==> src/rtl/reorder_ctrl.sv <==
// Write/read control for the two-bank ping-pong reorder buffer behind a 128-point SDF FFT.
// Bit-reversed samples are scattered into one bank while the other bank is read in natural order.
module reorder_ctrl #(
  parameter int LOG_L_FFT = 7,
  parameter int N_REG     = 128,
  parameter int BIT_REV   = 1
) (
  input  logic                   clk,
  input  logic                   nrst,
  input  logic                   in_valid,
  input  logic                   sync_clr,
  output logic [2*N_REG-1:0]     en_reg_out_bus,
  output logic [LOG_L_FFT-1:0]   sel_out,
  output logic                   sel_bank_out,
  output logic                   out_valid,
  output logic                   out_sof,
  output logic                   out_eof,
  output logic                   busy
);

  typedef enum logic {IDLE, READ} state_t;

  localparam logic [LOG_L_FFT-1:0] LAST = LOG_L_FFT'(N_REG - 1);

  state_t                 r_state, w_state_nxt;
  logic [LOG_L_FFT-1:0]   r_wr_cnt, r_rd_cnt, w_rd_cnt_nxt, w_wr_addr;
  logic                   r_wr_bank, r_rd_bank, w_rd_bank_nxt, w_frame_done;
  logic                   r_out_valid, r_out_sof, r_out_eof;

  function automatic logic [LOG_L_FFT-1:0] bitrev(input logic [LOG_L_FFT-1:0] a);
    logic [LOG_L_FFT-1:0] r;
    for (int i = 0; i < LOG_L_FFT; i++) r[i] = a[LOG_L_FFT-1-i];
    return r;
  endfunction

  // A restart with a sample present puts that sample at index 0 of the new frame.
  assign w_frame_done = in_valid && !sync_clr && (r_wr_cnt == LAST);
  assign w_wr_addr    = sync_clr ? '0 : ((BIT_REV != 0) ? bitrev(r_wr_cnt) : r_wr_cnt);

  // Bank0 occupies the upper half of the enable bus, hence the inverted bank bit.
  always_comb begin
    en_reg_out_bus = '0;
    if (in_valid && nrst) en_reg_out_bus[{~r_wr_bank, w_wr_addr}] = 1'b1;
  end

  always_ff @(posedge clk or negedge nrst) begin
    if (!nrst) begin
      r_wr_cnt  <= '0;
      r_wr_bank <= 1'b0;
    end else if (in_valid) begin
      if (sync_clr) begin
        r_wr_cnt <= LOG_L_FFT'(1);
      end else begin
        r_wr_cnt <= r_wr_cnt + LOG_L_FFT'(1);
        if (r_wr_cnt == LAST) r_wr_bank <= ~r_wr_bank;
      end
    end else if (sync_clr) begin
      r_wr_cnt <= '0;
    end
  end

  always_comb begin
    w_state_nxt   = r_state;
    w_rd_cnt_nxt  = r_rd_cnt;
    w_rd_bank_nxt = r_rd_bank;
    case (r_state)
      IDLE: begin
        if (w_frame_done) begin
          w_state_nxt   = READ;
          w_rd_cnt_nxt  = '0;
          w_rd_bank_nxt = r_wr_bank;
        end
      end
      READ: begin
        w_rd_cnt_nxt = r_rd_cnt + LOG_L_FFT'(1);
        if (r_rd_cnt == LAST) begin
          if (w_frame_done) begin
            w_rd_cnt_nxt  = '0;
            w_rd_bank_nxt = r_wr_bank;
          end else begin
            w_state_nxt  = IDLE;
            w_rd_cnt_nxt = r_rd_cnt;
          end
        end
      end
      default: w_state_nxt = IDLE;
    endcase
  end

  always_ff @(posedge clk or negedge nrst) begin
    if (!nrst) begin
      r_state   <= IDLE;
      r_rd_cnt  <= '0;
      r_rd_bank <= 1'b0;
    end else begin
      r_state   <= w_state_nxt;
      r_rd_cnt  <= w_rd_cnt_nxt;
      r_rd_bank <= w_rd_bank_nxt;
    end
  end

  // Flags lag the read select by one cycle to line up with the buffer's registered read data.
  always_ff @(posedge clk or negedge nrst) begin
    if (!nrst) begin
      r_out_valid <= 1'b0;
      r_out_sof   <= 1'b0;
      r_out_eof   <= 1'b0;
    end else begin
      r_out_valid <= (r_state == READ);
      r_out_sof   <= (r_state == READ) && (r_rd_cnt == '0);
      r_out_eof   <= (r_state == READ) && (r_rd_cnt == LAST);
    end
  end

  assign sel_out      = r_rd_cnt;
  assign sel_bank_out = r_rd_bank;
  assign busy         = (r_state == READ);
  assign out_valid    = r_out_valid;
  assign out_sof      = r_out_sof;
  assign out_eof      = r_out_eof;

endmodule

==> config.mk <==
export PLATFORM = ihp-sg13g2
export DESIGN_NAME = reorder_ctrl
export DESIGN_NICKNAME = d
export VERILOG_FILES = /design/src/rtl/reorder_ctrl.sv
export SDC_FILE = /design/constraint.sdc
export NUM_CORES = 1
export LEC_CHECK = 0
export ABC_AREA = 1
export BUFFER_PORTS_ARGS = -buffer_cell sg13g2_buf_2
export CORE_ASPECT_RATIO = 1.4
export CORE_MARGIN = 24
export CORE_UTILIZATION = 39
export CTS_CLUSTER_DIAMETER = 150
export DETAILED_ROUTE_END_ITERATION = 6
export PLACE_DENSITY = 0.79
export SLEW_MARGIN = 20
export SYNTH_ARGS = -nofsm -noshare
export SYNTH_HDL_FRONTEND = slang
export SYNTH_SLANG_ARGS = --single-unit
==> constraint.sdc <==
create_clock -name clk -period 2.66 [get_ports clk]
set_clock_uncertainty 0.2 [all_clocks]
set_input_delay 0.266 -clock clk [delete_from_list [all_inputs] [get_ports clk]]
set_output_delay 0.266 -clock clk [all_outputs]
set_load 0.02 [all_outputs]
After elaboration in Yosys (flattened, before gate mapping). Index checks and enable logic that the tools add are counted.

Memory bits (writable): 0. Memories: 0. ROM bits: 0. Register bits: 20. Bits in latches: 0.

Multiplexer cells: 16. Shift operators: 0. Bitwise logic cells: 3. Add/subtract/negate cells: 2. Multipliers: 0. Reductions and logical operators: 10. Div/mod/pow operators: 0. Order comparisons: 2. Eq/ne operators: 3.

Operators with widths (number): 256-bit 2-to-1 mux (1); 7-bit 2-to-1 mux (6); 7-bit by 1-bit adder with 7-bit output (second input constant) (2); 7-bit equality test (second input constant) (2); 7-bit one-hot mux with 2 select lines (1); 8-bit by 9-bit < comparator with 1-bit output (second input constant) (1); 1-bit demux with 8-bit select (1); 8-bit by 1-bit greater-or-equal comparator with 1-bit output (second input constant) (1); 7-bit logical NOT (1); 1-bit logical AND (6); 1-bit 2-to-1 mux (5); 1-bit one-hot mux with 2 select lines (2); 1-bit inverter (3); 3-bit AND reduction (1); 2-bit by 1-bit inequality test with 1-bit output (second input constant) (1); 2-bit nonzero test (1); 1-bit logical NOT (1).

Depth between registers and ports, before layout. Gate-level depths: netlist of run 1.

Depth after elaboration: 6. Mapped depth: 9.

Worst setup path after synthesis of run 1. No wires, ideal clock.

Path kind: input -> output. From: input port sync_clr. To: output port en_reg_out_bus[112]. Arrival time: 1.010 ns. Path buffers: 2. Required time: 2.194 ns. Stages: 7. Slack: 1.184 ns. Cell sequence: buf_8 -> nor2_2 -> inv_2 -> nor2_2 -> nand2_2 -> buf_8 -> nor2_1.

Longest elaborated chain between the ends: 6. Elaborated cells on any way between the ends: 7. Classes of those cells: order compare: 2; mux: 4; reduce/logical: 1.

RTL lines: start, declared (line 11) `input logic sync_clr,`; 7-bit 2-to-1 mux (*) (line 38) `assign w_wr_addr = sync_clr ? '0 : ((BIT_REV != 0) ? bitrev(r_wr_cnt) : r_wr_cnt);`; 8-bit by 9-bit < comparator with 1-bit output (not written as such) or 8-bit by 1-bit greater-or-equal comparator with 1-bit output (tied branches) (line 43) `if (in_valid && nrst) en_reg_out_bus[{~r_wr_bank, w_wr_addr}] = 1'b1;`; 1-bit logical AND (not written as such) (line 43); 1-bit 2-to-1 mux (not written as such) (line 43); 1-bit demux with 8-bit select (*) (line 43); 256-bit 2-to-1 mux (*) (line 43); end, declared (line 12) `output logic [2*N_REG-1:0] en_reg_out_bus,`.

Mark *: on every way between the ends. The rest lies on a longest branch, timed or not.

Worst setup path in the final report of run 1.
From: input port sync_clr. To: output port en_reg_out_bus[62].

The elaborated chain is that of the path after synthesis.

==> results_dict.tcl, run 1 <==
set metrics [dict create \
    max_freq_mhz 498.5 \
    syn_inst 455 \
    numClockSinks 20 \
    max_cap_viol_count 0 \
    cts_resized 0 \
    num_vias 4254 \
    cts.path.max_buffers 2 \
    post_cts.repair.setup_buffers 0 \
    reg2reg_depth 8 \
    critPathLaunch "sync_clr" \
    htree_levels 2 \
    outcome "finished clean" \
    hold_buffers 0 \
    track_usage_pct 12.12 \
    fin_tns_setup_ps 0 \
    wirelength_um 24150 \
    end_kind "primary output" \
    r2r-start "sel_out[0]$_DFF_PN0_" \
    gp_congestion 0.7010 \
    slowest_delay_ps 230 \
    drive_above_1_share_pct 48.43 \
    hp-class "input port to flip-flop" \
    finalMaxSlewViolations 0 \
    power_density_mw_per_mm2 82.17 \
    grt-ovfl-total 0 \
    fin_nets 772 \
    cts_tree "done" \
    synth_xor_area_share_pct 1.504 \
    setup_violations 0 \
    rr_endpoint "sel_out[4]$_DFF_PN0_" \
    netlist_area_sq_mm 0.004824 \
    coreArea_sq_mm 0.01203 \
    syn_nets 459 \
    slowest_stage "buf_1" \
    post-place-ws_ps 662.3 \
    grt_pass1_wl_um 32980 \
    cts_buffers 5 \
    vias_per_cell 5.554 \
    core.rowCount 34 \
    die_w_um 142 \
    io_buffers 271 \
    die_y_um 179.6 \
    max-slew-margin-rel_pct 87.15 \
    period_needed_ps 2006 \
    yosys.area_share.simple_pct 62.13 \
    ir_drop_mv 3.029 \
    path_cells "buf_2 > buf_1 > nor2_2 > nor2_2 > nand2_2 > buf_1 > buf_1 > nor2_1 > buf_2" \
    start_util_pct 40.11 \
    pin_count 272 \
    synthTopCellsByArea "nor2_1, dfrbpq_1, nor2_2" \
    layout_setup_ws_ps 654.2 \
    rrSetupSlack_ps 1260 \
    rsz0062_at_grt "false" \
    critPathCapture "en_reg_out_bus[62]" \
    critPathMaxFanout 8 \
    tapCellCount 0 \
    synth_compound_area_share_pct 3.983 \
    path_class "input port to primary output" \
    drtPass1Iterations 5 \
    power.leakage_nw 323.5 \
    clk_pin_slew_ps 40 \
    cp_common_cell "buf_1" \
    netlist.area_leader.share_pct 34.30 \
    clock-root-buffer "buf_4" \
    fin_crit_sh_pct 75.41 \
    insertedDiodeCount 0 \
    grt_max_degree 9 \
    drv_fanout 0 \
    antenna_left 0 \
    clk_latency_ps 190 \
    synth_comb_area_leader "simple AND/OR/NAND/NOR gates" \
    yosysUniqueCellTypes 27 \
    worst_pin_slew_ps 322.2 \
    drt_iter0_drc 349 \
    ys_seq_area_share_pct 20.31 \
    area_delta_synth_final_pct 53.40 \
    worstPathArrival_ps 1540 \
    dp_hpwl_um 21000 \
    required_ps 2190 \
    hold_viol_final 0 \
    drt_drc_violations_left 0 \
    worstSetupStartpointType "input port" \
    yosysTopAreaCell "nor2_1" \
    fill_cells 736 \
    synthMuxAreaShare_pct 0 \
    ys_warn_count 1 \
    dieArea_sq_mm 0.02550 \
    wl_per_cell_um 31.52 \
    synth.ff_latch_count 20 \
    multi_input_area_sq_mm 0.003262 \
    grt_pass1_vias 3915 \
    synth_area_per_cell_sq_um 10.60 \
    antenna_found_initial 0 \
    ff_latch_area_sq_um 979.8 \
]
-- worst max-delay path, delay by kind of cell --
kind	cells	cell delay [ps]
AND/OR/NAND/NOR	4	490
buffers and inverters	5	780
-- synth_stat cells (all sizes together) --
master / number
a21oi: 6
a22oi: 5
and3: 1
buf: 33
dfrbpq: 20
inv: 23
nand2: 59
nand2b: 1
nand3: 3
nand4: 2
nor2: 269
nor2b: 4
nor3: 14
nor4: 1
o21ai: 8
or2: 1
xnor2: 5
-- cell type report --
class | instances | share of cell area (%)
clock buffer | 5 | 0.9806
inverter | 23 | 1.814
multi-input combinational | 379 | 44.08
sequential | 20 | 13.24
timing repair buffer | 339 | 39.89
-- per-layer routing --
metal   GRT usage (%)  wire length (um)  vias up
Metal2          29.82             10790     2021
Metal3          19.56             11810      219
Metal5              0                43        -
Metal4         0.2410              1505        4
Metal1              -                 -     2010
-- worst min path at each step --
stage,cells past startpoint,from,endpoint,slack [ps]
detailed placement,0,busy$_DFF_PN0_,out_valid$_DFF_PN0_,80
finish,2,sync_clr,r_wr_cnt[4]$_DFFE_PN0P_,40
CTS,2,sync_clr,r_wr_cnt[4]$_DFFE_PN0P_,30
global route,2,sync_clr,r_wr_cnt[4]$_DFFE_PN0P_,30
floorplan,0,busy$_DFF_PN0_,out_valid$_DFF_PN0_,100
global placement,0,busy$_DFF_PN0_,out_valid$_DFF_PN0_,70
-- sequential cells by signal, summed over array words and instances (netlist names) --
| name | cells |
|---|---|
| r_wr_cnt | 7 |
| sel_out | 7 |
| busy | 1 |
| out_eof | 1 |
| out_sof | 1 |
| out_valid | 1 |
| r_wr_bank | 1 |
| sel_bank_out | 1 |
-- kinds of logic after synthesis --
kind of cell	count (synthesis)
AOI/OAI and AO/OA	19
DFF	20
xor gates and xnor gates	5
buffers and inverters	56
and+or+nand+nor	355
-- through the flow --
step	instance area, sq um	util [%]	hold slack (ps)	instances	power, mW
floorplan	4824	-	96.23	455	0.4516
global placement	7328	60.92	71.83	761	0.4741
detailed placement	7328	60.92	80.03	761	0.4763
CTS	7401	61.52	33.86	766	0.6110
global route	7401	61.52	29.11	766	0.6297
finish	7401	61.52	38.83	766	0.6081
-- power breakdown --
part	switching, mW	total (mW)	internal, mW
Combinational	0.0584	0.0745	0.0160
Clock	0.0657	0.135	0.0691
Sequential	0.00300	0.399	0.396
Total	0.127	0.608	0.481
-- cell usage in the layout (no fill, tap or decap), types with 2 or more instances in the layout --
cell type,n
o21ai_1,8
nor3_2,10
buf_2,271
nor2_2,41
dfrbpq_1,20
xnor2_1,5
inv_2,2
a21oi_2,2
nand4_1,2
nor2b_1,2
a22oi_1,5
nor3_1,4
buf_4,5
nand3_1,3
buf_1,68
nor2_1,228
nand2_2,37
nand2_1,22
a21oi_1,4
nor2b_2,2
inv_1,20
No activity file was read; power rests on OpenSTA's default activity.
==> run 2: changes to the inputs <==
==> constraint.sdc (replaced) <==
create_clock -name clk -period 1.9 [get_ports clk]
set_clock_uncertainty 0.2 [all_clocks]
set_input_delay 0.19 -clock clk [delete_from_list [all_inputs] [get_ports clk]]
set_output_delay 0.19 -clock clk [all_outputs]
set_load 0.02 [all_outputs]
==> run 2 against run 1 <==
Compared with the run above:
- clock power grew 39%
- critical path depth shrank 3
- non-clock buffer count is the same
- critical endpoint is now en_reg_out_bus[14]
- highest routed layer is now Metal4
- worst setup slack lost 550 ps
- global-route usage grew 0.41 points
- first-iteration DRC count grew 2.9%
- final cell count is the same
- sequential power grew 40%
==> results_dict.tcl, run 2 (same netlist as run 1, synthesis figures left out) <==
set metrics [dict create \
    tapCellCount 0 \
    fin_tns_setup_ps 0 \
    worstPathArrival_ps 1410 \
    drtPass1Iterations 5 \
    path_cells "nand2_1 > nor3_2 > nand2_2 > buf_2 > nor2_1 > buf_2" \
    end_kind "primary output" \
    pin_count 272 \
    core.rowCount 34 \
    layout_commonest_cell "buf_2" \
    outcome "finished clean" \
    cts_tree "done" \
    vias_per_cell 5.681 \
    rsz0062_at_grt "false" \
    layout_common_cells "buf_2, nor2_1, buf_1, nor2_2, nand2_2" \
    dp_hpwl_um 21450 \
    grt_max_degree 9 \
    max_cap_viol_count 0 \
    numClockSinks 20 \
    wirelength_um 24700 \
    finalMaxSlewViolations 0 \
    cts.path.max_buffers 2 \
    area_delta_synth_final_pct 54.01 \
    gp_congestion 0.7099 \
    clk_pin_slew_ps 40 \
    path_class "flip-flop to primary output" \
    fin_crit_sh_pct 94.49 \
    power_density_mw_per_mm2 114.9 \
    required_ps 1510 \
    ir_drop_mv 4.858 \
    grt-ovfl-total 0 \
    insertedDiodeCount 0 \
    grt_pass1_vias 3990 \
    hold_buffers 1 \
    max-slew-margin-rel_pct 86.40 \
    cp_common_cell "buf_2" \
    num_vias 4352 \
    die_y_um 179.6 \
    whs_ps 34.61 \
    clock-root-buffer "buf_4" \
    slowest_delay_ps 240 \
    clk_latency_ps 190 \
    post_cts.repair.setup_buffers 0 \
    start_util_pct 40.11 \
    drv_fanout 0 \
    hp-class "input port to async pin" \
    io_buffers 271 \
    htree_levels 2 \
    grt_pass1_wl_um 33750 \
    dieArea_sq_mm 0.02550 \
    antenna_left 0 \
    fin_nets 772 \
    period_needed_ps 1795 \
    worstSetupStartpointType "flip-flop" \
    drt_drc_violations_left 0 \
    slowest_stage "dfrbpq_1" \
    coreArea_sq_mm 0.01203 \
    max_freq_mhz 557.0 \
    cts_resized 0 \
    power.leakage_nw 323.6 \
    track_usage_pct 12.53 \
    drt_iter0_drc 359 \
    cts_buffers 5 \
    die_w_um 142 \
    hold_viol_final 0 \
    critPathMaxFanout 8 \
    drive_above_1_share_pct 49.48 \
    worst_pin_slew_ps 341.0 \
    wl_per_cell_um 32.24 \
    dpl_cell_area_sq_mm 0.007341 \
    antenna_found_initial 0 \
    setup_violations 0 \
    finalInstanceArea_sq_mm 0.007430 \
    fill_cells 740 \
]
## run 2: changes by cell type in the layout (fill, tap and decap cells not counted)
cell	previous run	this run
buf_1	68	59
buf_2	271	278
buf_4	5	6
dlygate4sd3_1	0	1
## run 2: worst max-delay path: cells and delay by family (launching register included)
family,cells,cell delay [ps]
buf+inv,2,300
simple gates,4,670
flops,1,240
## run 2: final cells by class
type | count | area, sq um | area share (%)
multi-input combinational | 379 | 3262 | 43.91
timing repair buffer | 339 | 2981 | 40.12
inverter | 23 | 134.3 | 1.807
clock buffer | 5 | 72.58 | 0.9768
sequential | 20 | 979.8 | 13.19
## run 2: per-stage QoR
step           util (%)  std cells  worst slack (ps)  total power [mW]
2_1_floorplan         -        455             575.8            0.6323
3_3_place_gp      61.03        760             257.0            0.6651
3_5_place_dp      61.03        760             219.2            0.6686
4_1_cts           61.76        766             128.0            0.8553
5_1_grt           61.76        766             3.029            0.8825
6_report          61.76        766             104.7            0.8535
## run 2: layer usage
| metal | wire length [um] | part of all wire [%] | GRT usage, % |
|---|---|---|---|
| Metal2 | 11160 | 45 | 30.70 |
| Metal3 | 12180 | 49 | 20.31 |
| Metal4 | 1347 | 5.5 | 0.2966 |
| Metal5 | 0 | 0 | 0 |
## run 2: worst paths after layout
check,startpoint,to,slack [ps],cells past startpoint
min in group clk,sync_clr,r_wr_cnt[6]$_DFFE_PN0P_,40,4
hold / removal,nrst,busy$_DFF_PN0_,30,1
setup / recovery,r_wr_cnt[4]$_DFFE_PN0P_,en_reg_out_bus[14],100,6
max in group asynchronous,nrst,sel_out[4]$_DFF_PN0_,1150,2
hold reg to reg,sel_bank_out$_DFFE_PN0P_,sel_bank_out$_DFFE_PN0P_,100,2
setup reg to reg,sel_out[0]$_DFF_PN0_,sel_out[4]$_DFF_PN0_,490,8
## run 2: power breakdown
part / internal [mW] / switching [mW] / total (mW)
combinational: 0.0244 / 0.0837 / 0.108
sequential: 0.554 / 0.00427 / 0.558
clock: 0.0966 / 0.0902 / 0.187
==> run 3: changes to the inputs <==
--- a/config.mk
+++ b/config.mk
@@ -12,7 +12,7 @@
 export CORE_UTILIZATION = 39
 export CTS_CLUSTER_DIAMETER = 150
 export DETAILED_ROUTE_END_ITERATION = 6
-export PLACE_DENSITY = 0.79
+export PLACE_DENSITY_LB_ADDON = 0.3
 export SLEW_MARGIN = 20
 export SYNTH_ARGS = -nofsm -noshare
 export SYNTH_HDL_FRONTEND = slang
==> run 3 against run 2 <==
Compared with the run above:
- hold slack improved by 13 ps
- fmax increased by 0.47%
- first-iteration DRC count decreased by 31%
- power decreased by 0.78%
- combinational power about the same
==> results_dict.tcl, run 3 (same netlist as run 1, synthesis figures left out) <==
set metrics [dict create \
    finalMaxSlewViolations 0 \
    slowest_delay_ps 200 \
    power.leakage_nw 329.8 \
    fin_nets 774 \
    hold_viol_final 0 \
    grt_pass1_vias 3909 \
    path_cells "inv_1 > nor2_2 > inv_2 > nor2_2 > nand2_2 > buf_1 > nor2_1 > buf_2" \
    cts_tree "done" \
    cts.path.max_buffers 2 \
    dieArea_sq_mm 0.02550 \
    fin_total_pwr_mw 0.8468 \
    drt_iter0_drc 249 \
    hp-class "input port to flip-flop" \
    path_buf_inv 4 \
    worstSetupStartpointType "flip-flop" \
    end_kind "primary output" \
    fill_cells 708 \
    outcome "finished clean" \
    layout_commonest_cell "buf_2" \
    crit_family "simple AND/OR/NAND/NOR gates" \
    cts_resized 0 \
    grt-ovfl-total 0 \
    antenna_left 0 \
    die_w_um 142 \
    max_freq_mhz 559.6 \
    cts_buffers 5 \
    track_usage_pct 12.06 \
    ir_drop_mv 3.134 \
    layout_common_cells "buf_2, nor2_1, buf_1, nor2_2, nand2_2" \
    numClockSinks 20 \
    core.rowCount 34 \
    required_ps 1510 \
    critPathMaxFanout 6 \
    worstPathArrival_ps 1400 \
    path_class "flip-flop to primary output" \
    slowest_stage "dfrbpq_1" \
    period_needed_ps 1787 \
    power_density_mw_per_mm2 113.9 \
    clock-root-buffer "buf_4" \
    fin_tns_setup_ps 0 \
    tapCellCount 0 \
    drt_drc_violations_left 0 \
    cp_common_cell "nor2_2" \
    max-slew-margin-rel_pct 86.34 \
    grt_max_degree 9 \
    max_cap_viol_count 0 \
    wl_per_cell_um 31.21 \
    setup_violations 0 \
    grt_pass1_wl_um 32880 \
    drtPass1Iterations 4 \
    clk_pin_slew_ps 40 \
    dp_hpwl_um 20760 \
    rsz0062_at_grt "false" \
    start_util_pct 40.11 \
    worst_pin_slew_ps 342.5 \
    die_y_um 179.6 \
    area_delta_synth_final_pct 54.08 \
    drv_fanout 0 \
    drive_above_1_share_pct 48.57 \
    insertedDiodeCount 0 \
    clk_latency_ps 190 \
    post_cts.repair.setup_buffers 0 \
    fin_crit_sh_pct 94.05 \
    antenna_found_initial 0 \
    num_vias 4246 \
    wirelength_um 23970 \
    htree_levels 2 \
    pin_count 272 \
    gp_congestion 0.7015 \
    vias_per_cell 5.529 \
    coreArea_sq_mm 0.01203 \
    io_buffers 271 \
]
run 3: changes by cell type in the layout (fill, tap and decap cells not counted), sizes merged:
cell,delta
buf,+2
run 3: path summary, 6_finish.rpt:
kind | start | endpoint | slack [ps] | depth (start not counted)
setup / recovery | r_wr_cnt[0]$_DFFE_PN0P_ | en_reg_out_bus[68] | 110 | 8
hold / removal | sync_clr | r_wr_cnt[6]$_DFFE_PN0P_ | 50 | 4
setup reg to reg | sel_out[0]$_DFF_PN0_ | sel_out[4]$_DFF_PN0_ | 520 | 8
hold reg to reg | busy$_DFF_PN0_ | out_valid$_DFF_PN0_ | 80 | 0
max in group asynchronous | nrst | r_wr_cnt[5]$_DFFE_PN0P_ | 990 | 3
min in group asynchronous | nrst | sel_out[3]$_DFF_PN0_ | 210 | 2
run 3: final cells by class:
type	instances	area, sq um	share of cell area (%)
Clock buffer	5	72.58	0.9763
Inverter	23	134.3	1.806
Multi-Input combinational cell	379	3262	43.89
Sequential cell	20	979.8	13.18
Timing Repair Buffer	341	2985	40.15
run 3: metrics by stage:
stage	hold slack, ps	util, %	std cells	area [sq um]	worst slack (ps)
finish	47.71	61.79	768	7434	113.1
global route	58.10	61.79	768	7434	10.50
CTS	41.80	61.79	768	7434	130.2
detailed placement	71.33	61.06	762	7345	199.1
global placement	67.89	61.06	762	7345	241.9
floorplan	87.01	-	455	4824	575.8
run 3: routing by layer:
metal | vias to the layer above | share of wire [%] | track usage, % | wire length (um)
Metal1 | 2015 | - | - | -
Metal2 | 2046 | 48 | 30.42 | 11480
Metal3 | 183 | 47 | 19.00 | 11350
Metal4 | 2 | 4.7 | 0.1297 | 1131
Metal5 | - | 0.021 | 0 | 5
run 3: what timing repair did:
item                       4_1_cts  5_1_grt
setup endpoints to repair        0        0
hold endpoints to repair         2        0
hold buffers                     1        0
run 3: tightest hold or removal path, delay by kind of cell:
family / cells / cell delay, ps
AO/OA/AOI/OAI: 2 / 70
buffers and inverters: 2 / 140
run 3: power breakdown:
group | internal, mW | switching [mW]
clock | 0.0966 | 0.0865
sequential | 0.554 | 0.00461
combinational | 0.0236 | 0.0812
